### config.mk
export PLATFORM = asap7
export DESIGN_NAME = jk_seq_driver
export DESIGN_NICKNAME = d
export VERILOG_FILES = /design/src/rtl/jk_seq_pkg.sv /design/src/rtl/jk_excite.sv /design/src/rtl/jk_seq_driver.sv
export SDC_FILE = /design/constraint.sdc
export NUM_CORES = 1
export LEC_CHECK = 0
export BUFFER_PORTS_ARGS = -buffer_cell BUFx3_ASAP7_75t_R
export CAP_MARGIN = 20
export CORE_ASPECT_RATIO = 1.1
export CORE_MARGIN = 1.5
export CORE_UTILIZATION = 53
export CORNER = BC
export DETAILED_ROUTE_END_ITERATION = 10
export GPL_ROUTABILITY_DRIVEN = 0
export PLACE_DENSITY_LB_ADDON = 0.12
export REMOVE_ABC_BUFFERS = 1
export SLEW_MARGIN = 40
export SYNTH_ARGS = -nofsm -noshare
export SYNTH_HDL_FRONTEND = slang
export SYNTH_SLANG_ARGS = --single-unit
### constraint.sdc
# times in ps, capacitances in fF
create_clock -name clk -period 297 [get_ports clk]
set_input_delay 74.25 -clock clk [delete_from_list [all_inputs] [get_ports clk]]
set_output_delay 74.25 -clock clk [all_outputs]
set_load 1 [all_outputs]
### src/rtl/jk_seq_pkg.sv
// jk_seq_pkg: shared state encoding and excitation-mode constants
// for the JK sequence driver and its excitation helper.
package jk_seq_pkg;

    typedef enum logic [1:0] {
        IDLE  = 2'd0,
        DRIVE = 2'd1,
        CHECK = 2'd2,
        DONE  = 2'd3
    } state_t;

    localparam int MODE_SR     = 0;
    localparam int MODE_TOGGLE = 1;

endpackage

### src/rtl/jk_excite.sv
// jk_excite: per-bit J/K excitation that moves a JK bank from cur to tgt.
// Ports: cur/tgt (WIDTH) present and wanted state, mode (0 set/reset,
// 1 toggle); J/K (WIDTH) the excitation. Purely combinational.
module jk_excite #(
    parameter int WIDTH = 4
) (
    input  logic [WIDTH-1:0] cur,
    input  logic [WIDTH-1:0] tgt,
    input  logic             mode,
    output logic [WIDTH-1:0] J,
    output logic [WIDTH-1:0] K
);

    logic [WIDTH-1:0] w_chg;

    // Only bits that must change get any drive; set/reset picks the
    // side by direction, toggle drives both inputs.
    assign w_chg = cur ^ tgt;
    assign J     = mode ? w_chg : (w_chg & tgt);
    assign K     = mode ? w_chg : (w_chg & cur);

endmodule

### src/rtl/jk_seq_driver.sv
// jk_seq_driver: steps a JK flop bank through a stored sequence of targets,
// driving the J/K excitation for one cycle and then checking Q.
// Ports: clk, Clear (async active-low); load_en/load_addr/load_data write
// the sequence; seq_len/loop_en/start/stop control a run; q_fb is the bank
// Q; J/K drive the bank; busy/done/mismatch/err_count/step_idx report.
module jk_seq_driver
    import jk_seq_pkg::*;
#(
    parameter int WIDTH = 4,
    parameter int DEPTH = 8,
    parameter int MODE  = MODE_SR,
    parameter int ERR_W = 8,
    localparam int AW   = $clog2(DEPTH)
) (
    input  logic             clk,
    input  logic             Clear,
    input  logic             load_en,
    input  logic [AW-1:0]    load_addr,
    input  logic [WIDTH-1:0] load_data,
    input  logic [AW:0]      seq_len,
    input  logic             loop_en,
    input  logic             start,
    input  logic             stop,
    input  logic [WIDTH-1:0] q_fb,
    output logic [WIDTH-1:0] J,
    output logic [WIDTH-1:0] K,
    output logic             busy,
    output logic             done,
    output logic             mismatch,
    output logic [ERR_W-1:0] err_count,
    output logic [AW-1:0]    step_idx
);

    localparam logic LP_TOGGLE = 1'(MODE == MODE_TOGGLE);

    state_t           r_state;
    logic [WIDTH-1:0] r_mem [DEPTH];
    logic [AW:0]      r_len;
    logic [AW-1:0]    r_idx;
    logic [WIDTH-1:0] r_j;
    logic [WIDTH-1:0] r_k;
    logic             r_mm;
    logic [ERR_W-1:0] r_err;

    logic             w_busy;
    logic             w_wr;
    logic             w_last;
    logic             w_bad;
    logic [AW-1:0]    w_nidx;
    logic [AW-1:0]    w_tidx;
    logic [WIDTH-1:0] w_tgt;
    logic [WIDTH-1:0] w_j;
    logic [WIDTH-1:0] w_k;

    assign w_busy = (r_state == DRIVE) || (r_state == CHECK);
    assign w_wr   = load_en && !w_busy;

    // Last step of the programmed sequence: idx + 1 >= len.
    assign w_last = ({1'b0, r_idx} + (AW+1)'(1)) >= r_len;
    assign w_nidx = w_last ? '0 : r_idx + AW'(1);

    // Next target index: entry 0 when launching from IDLE or wrapping,
    // otherwise the following entry.
    assign w_tidx = (r_state == CHECK) ? w_nidx : '0;

    // A write landing in the same cycle as start must be seen by step 0.
    assign w_tgt = (w_wr && (load_addr == w_tidx)) ? load_data
                                                   : r_mem[w_tidx];

    assign w_bad = q_fb != r_mem[r_idx];

    // Excitation is taken from q_fb directly: at every edge that loads
    // J/K, q_fb is exactly the resynchronised current state.
    jk_excite #(
        .WIDTH (WIDTH)
    ) u_exc (
        .cur  (q_fb),
        .tgt  (w_tgt),
        .mode (LP_TOGGLE),
        .J    (w_j),
        .K    (w_k)
    );

    always_ff @(posedge clk) begin
        if (w_wr) begin
            r_mem[load_addr] <= load_data;
        end
    end

    always_ff @(posedge clk or negedge Clear) begin
        if (!Clear) begin
            r_state <= IDLE;
            r_len   <= '0;
            r_idx   <= '0;
            r_j     <= '0;
            r_k     <= '0;
            r_mm    <= 1'b0;
            r_err   <= '0;
        end else begin
            unique case (r_state)
                IDLE: begin
                    if (start) begin
                        r_mm  <= 1'b0;
                        r_err <= '0;
                        r_len <= seq_len;
                        if (seq_len == '0) begin
                            r_state <= DONE;
                        end else begin
                            r_state <= DRIVE;
                            r_idx   <= '0;
                            r_j     <= w_j;
                            r_k     <= w_k;
                        end
                    end
                end
                DRIVE: begin
                    r_j     <= '0;
                    r_k     <= '0;
                    r_state <= CHECK;
                end
                CHECK: begin
                    if (w_bad) begin
                        r_mm <= 1'b1;
                        if (r_err != '1) begin
                            r_err <= r_err + ERR_W'(1);
                        end
                    end
                    if (!w_last || (loop_en && !stop)) begin
                        r_idx   <= w_nidx;
                        r_j     <= w_j;
                        r_k     <= w_k;
                        r_state <= DRIVE;
                    end else begin
                        r_state <= DONE;
                    end
                end
                DONE: begin
                    r_state <= IDLE;
                end
            endcase
        end
    end

    assign J         = r_j;
    assign K         = r_k;
    assign busy      = w_busy;
    assign done      = r_state == DONE;
    assign mismatch  = r_mm;
    assign err_count = r_err;
    assign step_idx  = r_idx;

endmodule

# Yosys cells after proc, flatten, opt, wreduce, memory -nomap -nowiden
# Memory sizes are Yosys's and may differ from the RTL's.
# Index checks and enable logic that the tools add are counted.
# op_classes
n_addsub	3
multipliers	0
div_mod_pow	0
order_cmp	1
n_eq_ne	11
n_shift	0
n_mux	28
bitwise	3
n_reduce_logical	17
# op_table
op	count
$mux 4	7
$mux 8	3
$pmux 4 s3	2
$pmux 8 s2	1
$mux 3	5
$reduce_and 4->1	3
$add 8x1->8 const B	1
$and 4x4->4	2
$ne 8x8->1 const B	1
$pmux 2 s4	1
$mux 2	3
$ne 2x2->1 const B	3
$pmux 3 s2	1
$add 3x1->4 const B	1
$eq 2x2->1 const B	2
$ge 4x4->1	1
$logic_not 4->1	1
$mux 1	4
$ne 2x1->1 const B	2
$ne 4x4->1	1
$xor 4x4->4	1
$add 3x1->3 const B	1
$eq 3x3->1	1
$logic_and 1x1->1	3
other kinds (9)	12
# word_totals
reg_bits	26
latchBits	0
mem_bits_rw	32
mem_bits_ro	0
input_bits	21
output_inout_bits	22
elab_cells	71
memories	1
# mem_list
name	words	width	rd	rd_clocked_by_memory_dff	wr	line	rtl
r_mem	8	4	2	0	1	jk_seq_driver.sv:37	logic [WIDTH-1:0] r_mem [DEPTH];

# Depth between registers and ports, before layout
# Gate-level depths: netlist of the first run.
# depth
depth_word	12
ltp_mapped	11
ltp_nobuf	8

# Cells and area by module
# From an unflattened synthesis of the first run, not the netlist that was laid out.
# hier_totals
cells_unflattened	404
area_unflattened_um2	52.401
# by_module_without_submodules
module	instances	cells_each	area_per_inst_um2	seq_area_each_um2
jk_seq_driver	1	384	50.476	19.187
jk_excite	1	20	1.925	0.000

# Least setup slack after synthesis of the first run
# No wires, ideal clock.
# synth_timing
kind	register to register
startpoint	reg r_idx[1], in the netlist step_idx[1]
endpoint	reg r_err[1], in the netlist err_count[1]
setup_ps	15.4
t_arrival_ps	257.3
t_required_ps	281.6
slack_ps	24.3
path_stages_with_launch	11
path_buffers	3
synth_period_minus_slack_ps	272.7
path_cell_list	DFFASRHQNx1 BUFx12f BUFx2 OA211x2 OR3x1 NAND2x1 XNOR2x2 OR5x1 BUFx3 OA211x2 OAI21x1
# synth_via
elab_chain_len	4
# synth_lines
element	line	rtl
start: declaration	jk_seq_driver.sv:39	logic [AW-1:0] r_idx;
start signal: assignment	jk_seq_driver.sv:129	r_idx <= w_nidx;
$mem_v2 8x4	--	
$ne 4x4->1	jk_seq_driver.sv:70	assign w_bad = q_fb != r_mem[r_idx];
$ne 2x2->1 (no line)	--	
$reduce_and 4->1 (no line)	--	
end signal: assignment	jk_seq_driver.sv:125	r_err <= r_err + ERR_W'(1);
end: declaration	jk_seq_driver.sv:43	logic [ERR_W-1:0] r_err;
# No other way between the ends.
# A chain may end at the register's enable or synchronous reset.

# Worst setup path in the final report of the first run
# layout_timing
startpoint	reg r_idx[1], in the netlist step_idx[1]
endpoint	reg r_err[3], in the netlist err_count[3]
# The elaborated chain is that of the path after synthesis.

==> impl_results.rst, run 1 <==
.. list-table::
   :header-rows: 1

   * - Metric
     - Value
   * - Outcome
     - finished, final reports clean
   * - Number of standard cells after synthesis
     - 430
   * - Biggest cell delay along the critical path
     - 50 ps
   * - Avg WL per Cell
     - 1.83 µm
   * - WP data arrival
     - 330 ps
   * - I/O pin total
     - 43
   * - Number of global-route vias before repair
     - 3541
   * - Routed via count divided by cell count
     - 6.83
   * - Num CTS Buffers
     - 9
   * - Share of final-layout standard cells stronger than drive strength 1
     - 32.7%
   * - Clock tree buffer depth
     - 2
   * - Final Total Pwr
     - 1.72 mW
   * - All-layer global routing usage
     - 7.56%
   * - Chip width
     - 12.6 µm
   * - Sum of overflow across all layers after global routing
     - 0
   * - Seq. cell area
     - 19.2 µm²
   * - Share of Yosys cell area claimed by the top area cell type
     - 18.3%
   * - Worst-path cell chain
     - BUFx24 -> NAND2x1 -> OA211x2 -> OR3x1 -> NAND2x1 -> XNOR2x2 -> OR5x1 -> BUFx3 -> AND2x2 -> AO32x1
   * - Largest net degree at the start of global routing
     - 37
   * - Transition at the pin with the smallest max-transition slack
     - 97.5 ps
   * - Fin cells
     - 571
   * - Final Setup Violations
     - 0
   * - DRC Markers
     - 0
   * - Die Y-Extent
     - 13.6 µm
   * - Most frequent cell after synthesis
     - NAND2x1_ASAP7_75t_R
   * - Number of instances resized during post-cts repair
     - 0
   * - Leading area contributor after synthesis
     - DFFASRHQNx1_ASAP7_75t_R
   * - CP bufs+invs
     - 2
   * - Commonest cells post-synth
     - NAND2x1_ASAP7_75t_R (62), INVx1_ASAP7_75t_R (49), AO21x1_ASAP7_75t_R (35), OA21x2_ASAP7_75t_R (35), DFFHQNx1_ASAP7_75t_R (32)
   * - Number of stages on the worst setup path
     - 10
   * - Kind of start point of the critical path
     - register
   * - Row count
     - 38
   * - Initial Utilization
     - 55.0%
   * - Remaining max-slew budget at the tightest pin
     - 69.5%
   * - Hold violation total from the final report
     - 0
   * - Residual antenna-violating net count after detailed routing
     - 0
   * - Max Slew Vio Count
     - 0
   * - # diodes
     - 0
   * - Number of max-cap violations
     - 0
   * - Total area of multi-input combinational cells
     - 29.7 µm²
   * - Worst min-delay path class
     - primary input to async pin
   * - Skew-Pair Late Insertion Delay
     - 46 ps
   * - Number of vias in the routed layout
     - 3900
   * - DP Wirelength
     - 813 µm
   * - Total wire length after detailed routing
     - 1050 µm
   * - Post-synthesis cell area
     - 53.9 µm²
   * - Layout net count
     - 511
   * - Synthesis-stage register bit count
     - 58
   * - Yosys warns
     - 1
   * - Dpl cells
     - 555
   * - Final critical path time including I/O delays and setup
     - 289 ps
   * - Endpoint required time on the critical path
     - 337 ps
   * - Worst reg2reg path depth
     - 10
   * - Distinct cell type count after synthesis
     - 42
   * - Core outline area
     - 98.1 µm²
   * - Syn-to-layout area delta
     - 13.1%
   * - Max Clock Skew
     - 4.89 ps
   * - Mean cell area of the mapped netlist
     - 0.125 µm²
   * - Maximum fanout count along the critical path
     - 36
   * - Buffers on Ports
     - 42
   * - Setup repair after global routing missed its margin
     - false
   * - Die Outline Area
     - 171 µm²
   * - Critical Path Sink Type
     - register
   * - Share of the clock period used by the worst path after layout
     - 97.5%
   * - Largest delay share family, worst path
     - simple AND/OR/NAND/NOR gates
   * - Number of clock sinks seen by CTS
     - 58
   * - Cell repeated most along the worst path
     - NAND2x1_ASAP7_75t_R
   * - Setup bufs post-CTS
     - 0
   * - Most area-consuming cells after synthesis
     - DFFASRHQNx1_ASAP7_75t_R (18%), DFFHQNx1_ASAP7_75t_R (17%), NAND2x1_ASAP7_75t_R (10%)
   * - Clock slew at the register clock pins of the worst setup and hold paths
     - 24 ps
   * - First-pass GRT wire length
     - 1690 µm
   * - Slowest stage cell on the critical path
     - DFFASRHQNx1_ASAP7_75t_R
   * - FFs w/ async S/R, synth
     - 44.8%
   * - Share of the yosys chip area belonging to registers
     - 35.6%
   * - Highest clock rate
     - 3460 MHz
   * - Number of H-tree branching levels
     - 3
   * - CTS tree
     - built
   * - Iter 0 DRT Violations
     - 113
   * - LEAKAGE
     - 35.7 nW
   * - Filler Cells Inserted
     - 570
   * - Worst ir drop on vdd
     - 7.16 mV
   * - Hold buffer count at cts
     - 0
   * - CP Class
     - register to register
   * - Most instantiated flip-flop cell in the synthesis netlist
     - DFFHQNx1_ASAP7_75t_R
   * - DR pass1 iterations
     - 4
   * - Pwr dens
     - 28200 nW/µm²
   * - Clock Root Buffer
     - BUFx2_ASAP7_75t_R
==> report_power, final <==
part | internal, mW | total [mW] | leakage [nW] | switching [mW]
Combinational | 0.492 | 0.900 | 27.2 | 0.408
Clock | 0.101 | 0.210 | 1.06 | 0.109
Sequential | 0.479 | 0.612 | 7.37 | 0.133
Total | 1.07 | 1.72 | 35.7 | 0.650
==> flip-flops by register name, indices dropped and copies added (netlist names) <==
| name | cells |
|---|---|
| r_len | 4 |
| mismatch | 1 |
| K | 4 |
| J | 4 |
| r_mem | 32 |
| err_count | 8 |
| r_state | 2 |
| step_idx | 3 |
==> path summary, 6_finish.rpt <==
path,slack (ps),from,endpoint
worst max-delay path,8,step_idx[1],err_count[3]
worst min-delay path,29,Clear,step_idx[2]
worst max register to register,8,step_idx[1],err_count[3]
worst min register to register,40,mismatch,mismatch
max in group asynchronous,247,Clear,J[3]
min in group clk,39,seq_len[2],r_len[2]
==> through the flow <==
stage                     instance area (µm²)  util, %  hold slack (ps)  setup WS [ps]  TNS (ps)
after floorplan                          52.3        -             38.5          -84.2     -1009
after global placement                   59.5     60.7             39.3           18.1         0
after detailed placement                 59.5     60.7             39.9           14.0         0
after CTS                                61.0     62.2             29.9           11.7         0
after global routing                     61.0     62.2             25.9           2.15         0
final                                    61.0     62.2             28.6           7.57         0
==> layout make-up <==
type,count,area share [%]
multi-input combinational,291,48.6
timing repair buffer,52,8.13
tap,76,3.63
inverter,52,3.85
sequential,58,31.5
tie,26,1.86
clock buffer,15,2.34
clock inverter,1,0.120
==> metal layers <==
metal	GRT usage (%)	up-vias	wire, µm
M1	-	1547	-
M4	1.53	37	64
M5	2.82	0	33
M7	0	-	0
M6	0	0	0
M2	18.0	2125	451
M3	14.7	191	496
==> cell usage in the layout (no fill, tap or decap), types with 17 or more instances in the layout <==
cell type,count
AND2x2_ASAP7_75t_R,20
NAND2x1_ASAP7_75t_R,62
INVx1_ASAP7_75t_R,49
DFFHQNx1_ASAP7_75t_R,32
NOR2x1_ASAP7_75t_R,27
OA211x2_ASAP7_75t_R,19
OA21x2_ASAP7_75t_R,35
TIEHIx1_ASAP7_75t_R,26
DFFASRHQNx1_ASAP7_75t_R,26
BUFx3_ASAP7_75t_R,50
AO21x1_ASAP7_75t_R,35
OR3x1_ASAP7_75t_R,17
==> logic make-up (layout without fill, tap and decap cells) <==
kind of cell,Yosys count,count (layout),share of synthesized area (%)
AOI/OAI and AO/OA,125,125,25.9
xor gates and xnor gates,7,7,2.16
adders and majority gates,1,1,0.243
buffers and inverters,80,120,9.33
DFF,58,58,35.6
other,1,26,0.0811
and+or+nand+nor,158,158,26.7
Power figures use the tool's default switching activity.
==> run 2, diff against run 1 <==
- CAP_MARGIN: 20 -> 40
- CTS_BUF_LIST: not set -> BUFx4_ASAP7_75t_R BUFx8_ASAP7_75t_R
==> impl_results.rst, run 2 (synthesis results as in run 1) <==
.. list-table::
   :header-rows: 1

   * - Metric
     - Value
   * - Share of final-layout standard cells stronger than drive strength 1
     - 32.7%
   * - Layout net count
     - 511
   * - Worst ir drop on vdd
     - 7.25 mV
   * - Largest net degree at the start of global routing
     - 37
   * - Power share of the sequential group
     - 35.3%
   * - Final critical path time including I/O delays and setup
     - 290 ps
   * - Top library cells by usage in the layout, fill and taps aside
     - NAND2x1_ASAP7_75t_R (62), BUFx3_ASAP7_75t_R (50), INVx1_ASAP7_75t_R (49)
   * - Transition at the pin with the smallest max-transition slack
     - 97.7 ps
   * - Sum of overflow across all layers after global routing
     - 0
   * - Highest clock rate
     - 3450 MHz
   * - Number of global-route vias before repair
     - 3536
   * - Largest delay share family, worst path
     - simple AND/OR/NAND/NOR gates
   * - Worst min-delay path class
     - primary input to async pin
   * - DP Wirelength
     - 813 µm
   * - Remaining max-slew budget at the tightest pin
     - 69.5%
   * - Minimum hold slack
     - 32.0 ps
   * - Register with the highest flop count
     - r_mem
   * - Outcome
     - finished, final reports clean
   * - Kind of start point of the critical path
     - register
   * - Reg-to-Reg End
     - err_count[3]
   * - Number of max-cap violations
     - 0
   * - Most common library cell in the layout ignoring fill and taps
     - NAND2x1_ASAP7_75t_R
   * - Row count
     - 38
   * - Initial Utilization
     - 55.0%
   * - Worst reg2reg path depth
     - 10
   * - Worst slack, placed
     - 14.0 ps
   * - Iter 0 DRT Violations
     - 100
   * - Core outline area
     - 98.1 µm²
   * - Relative contribution of the clock network to total power
     - 13.0%
   * - Combinational cell fraction of total power
     - 51.7%
   * - Residual antenna-violating net count after detailed routing
     - 0
   * - Routed via count divided by cell count
     - 6.77
   * - All-layer global routing usage
     - 7.50%
   * - Pwr dens
     - 28400 nW/µm²
   * - Internal power
     - 1.09 mW
   * - WP data arrival
     - 330 ps
   * - Startpoint of the lowest-slack register-to-register path
     - step_idx[1]
   * - DR pass1 iterations
     - 4
   * - I/O pin total
     - 43
   * - Slowest stage cell on the critical path
     - DFFASRHQNx1_ASAP7_75t_R
   * - Worst Setup Slack, final
     - 7.28 ps
   * - Chip width
     - 12.6 µm
   * - # diodes
     - 0
   * - Number of instances resized during post-cts repair
     - 0
   * - Endpoint required time on the critical path
     - 337 ps
   * - Switching power
     - 0.650 mW
   * - Clock slew at the register clock pins of the worst setup and hold paths
     - 16 ps
   * - Skew-Pair Late Insertion Delay
     - 46 ps
   * - Cell repeated most along the worst path
     - NAND2x1_ASAP7_75t_R
   * - Num CTS Buffers
     - 9
   * - Share of total power consumed by net switching
     - 37.4%
   * - Number of clock sinks seen by CTS
     - 58
   * - Share of the clock period used by the worst path after layout
     - 97.5%
   * - Buffers on Ports
     - 42
   * - Setup bufs post-CTS
     - 0
   * - Hold violation total from the final report
     - 0
   * - Worst-path cell chain
     - BUFx24 -> NAND2x1 -> OA211x2 -> OR3x1 -> NAND2x1 -> XNOR2x2 -> OR5x1 -> BUFx3 -> AND2x2 -> AO32x1
   * - CP endpoint
     - err_count[3]
   * - Maximum fanout count along the critical path
     - 36
   * - Max Clock Skew
     - 3.03 ps
   * - Number of stages on the worst setup path
     - 10
   * - Register-to-register setup slack
     - 7 ps
   * - Total wire length after detailed routing
     - 1040 µm
   * - Clock Root Buffer
     - BUFx4_ASAP7_75t_R
   * - CTS tree
     - built
   * - Syn-to-layout area delta
     - 13.4%
   * - Clock tree buffer depth
     - 2
   * - Setup repair after global routing missed its margin
     - false
   * - DRC Markers
     - 0
   * - CP Class
     - register to register
   * - Final Setup Violations
     - 0
   * - LEAKAGE
     - 35.8 nW
   * - First-pass GRT wire length
     - 1690 µm
   * - Critical Path Sink Type
     - register
   * - Max Slew Vio Count
     - 0
   * - Number of vias in the routed layout
     - 3864
   * - Biggest cell delay along the critical path
     - 48 ps
   * - Avg WL per Cell
     - 1.82 µm
   * - Die Y-Extent
     - 13.6 µm
   * - Hold buffer count at cts
     - 0
   * - CP bufs+invs
     - 2
   * - Number of flip-flops in the largest register
     - 32
   * - Die Outline Area
     - 171 µm²
   * - First element of the critical path
     - step_idx[1]
   * - Number of H-tree branching levels
     - 3
[run 2: cell types whose count changed in the layout (fill, tap and decap cells not counted), sizes merged]
cell | previous run | this run
INV | 53 | 56
BUF | 67 | 64
[run 2: worst min path at each step]
stage / startpoint / end / slack [ps] / depth (start not counted)
2_1_floorplan: mismatch / mismatch / 38 / 1
3_3_place_gp: mismatch / mismatch / 39 / 1
3_5_place_dp: mismatch / mismatch / 40 / 1
4_1_cts: Clear / step_idx[2] / 32 / 1
5_1_grt: Clear / step_idx[2] / 30 / 1
6_report: Clear / step_idx[2] / 32 / 1
[run 2: final cells by class]
class | count | area (µm²)
fillers | 569 | 36.9
multi-input cells | 291 | 29.7
flip-flops and latches | 58 | 19.2
repair buffers | 52 | 4.96
inverters | 52 | 2.35
well taps | 76 | 2.22
clock buffers | 12 | 1.37
tie cells | 26 | 1.14
clock inverters | 4 | 0.262
[run 2: per-layer routing]
layer | vias up | track usage, % | wire [µm]
M5 | 0 | 2.53 | 28
M3 | 180 | 14.7 | 496
M7 | - | 0 | 0
M2 | 2105 | 17.8 | 447
M6 | 0 | 0 | 0
M1 | 1546 | - | -
M4 | 33 | 1.53 | 65
[run 2: through the flow]
step           cells  utilization, %  power (mW)  area (µm²)  setup TNS (ps)
5_1_grt          571            62.3        1.80        61.1               0
3_3_place_gp     555            60.7        1.51        59.5               0
3_5_place_dp     555            60.7        1.52        59.5               0
4_1_cts          571            62.3        1.74        61.1               0
6_report         571            62.3        1.74        61.1               0
2_1_floorplan    427               -        1.35        52.3           -1009
[run 2: power groups by stage]
stage	Combinational (mW)	Clock, mW	Sequential (mW)
2_1_floorplan	0.719	0	0.631
3_3_place_gp	0.889	0	0.622
3_5_place_dp	0.896	0	0.622
4_1_cts	0.899	0.228	0.614
5_1_grt	0.940	0.237	0.623
6_report	0.899	0.225	0.614
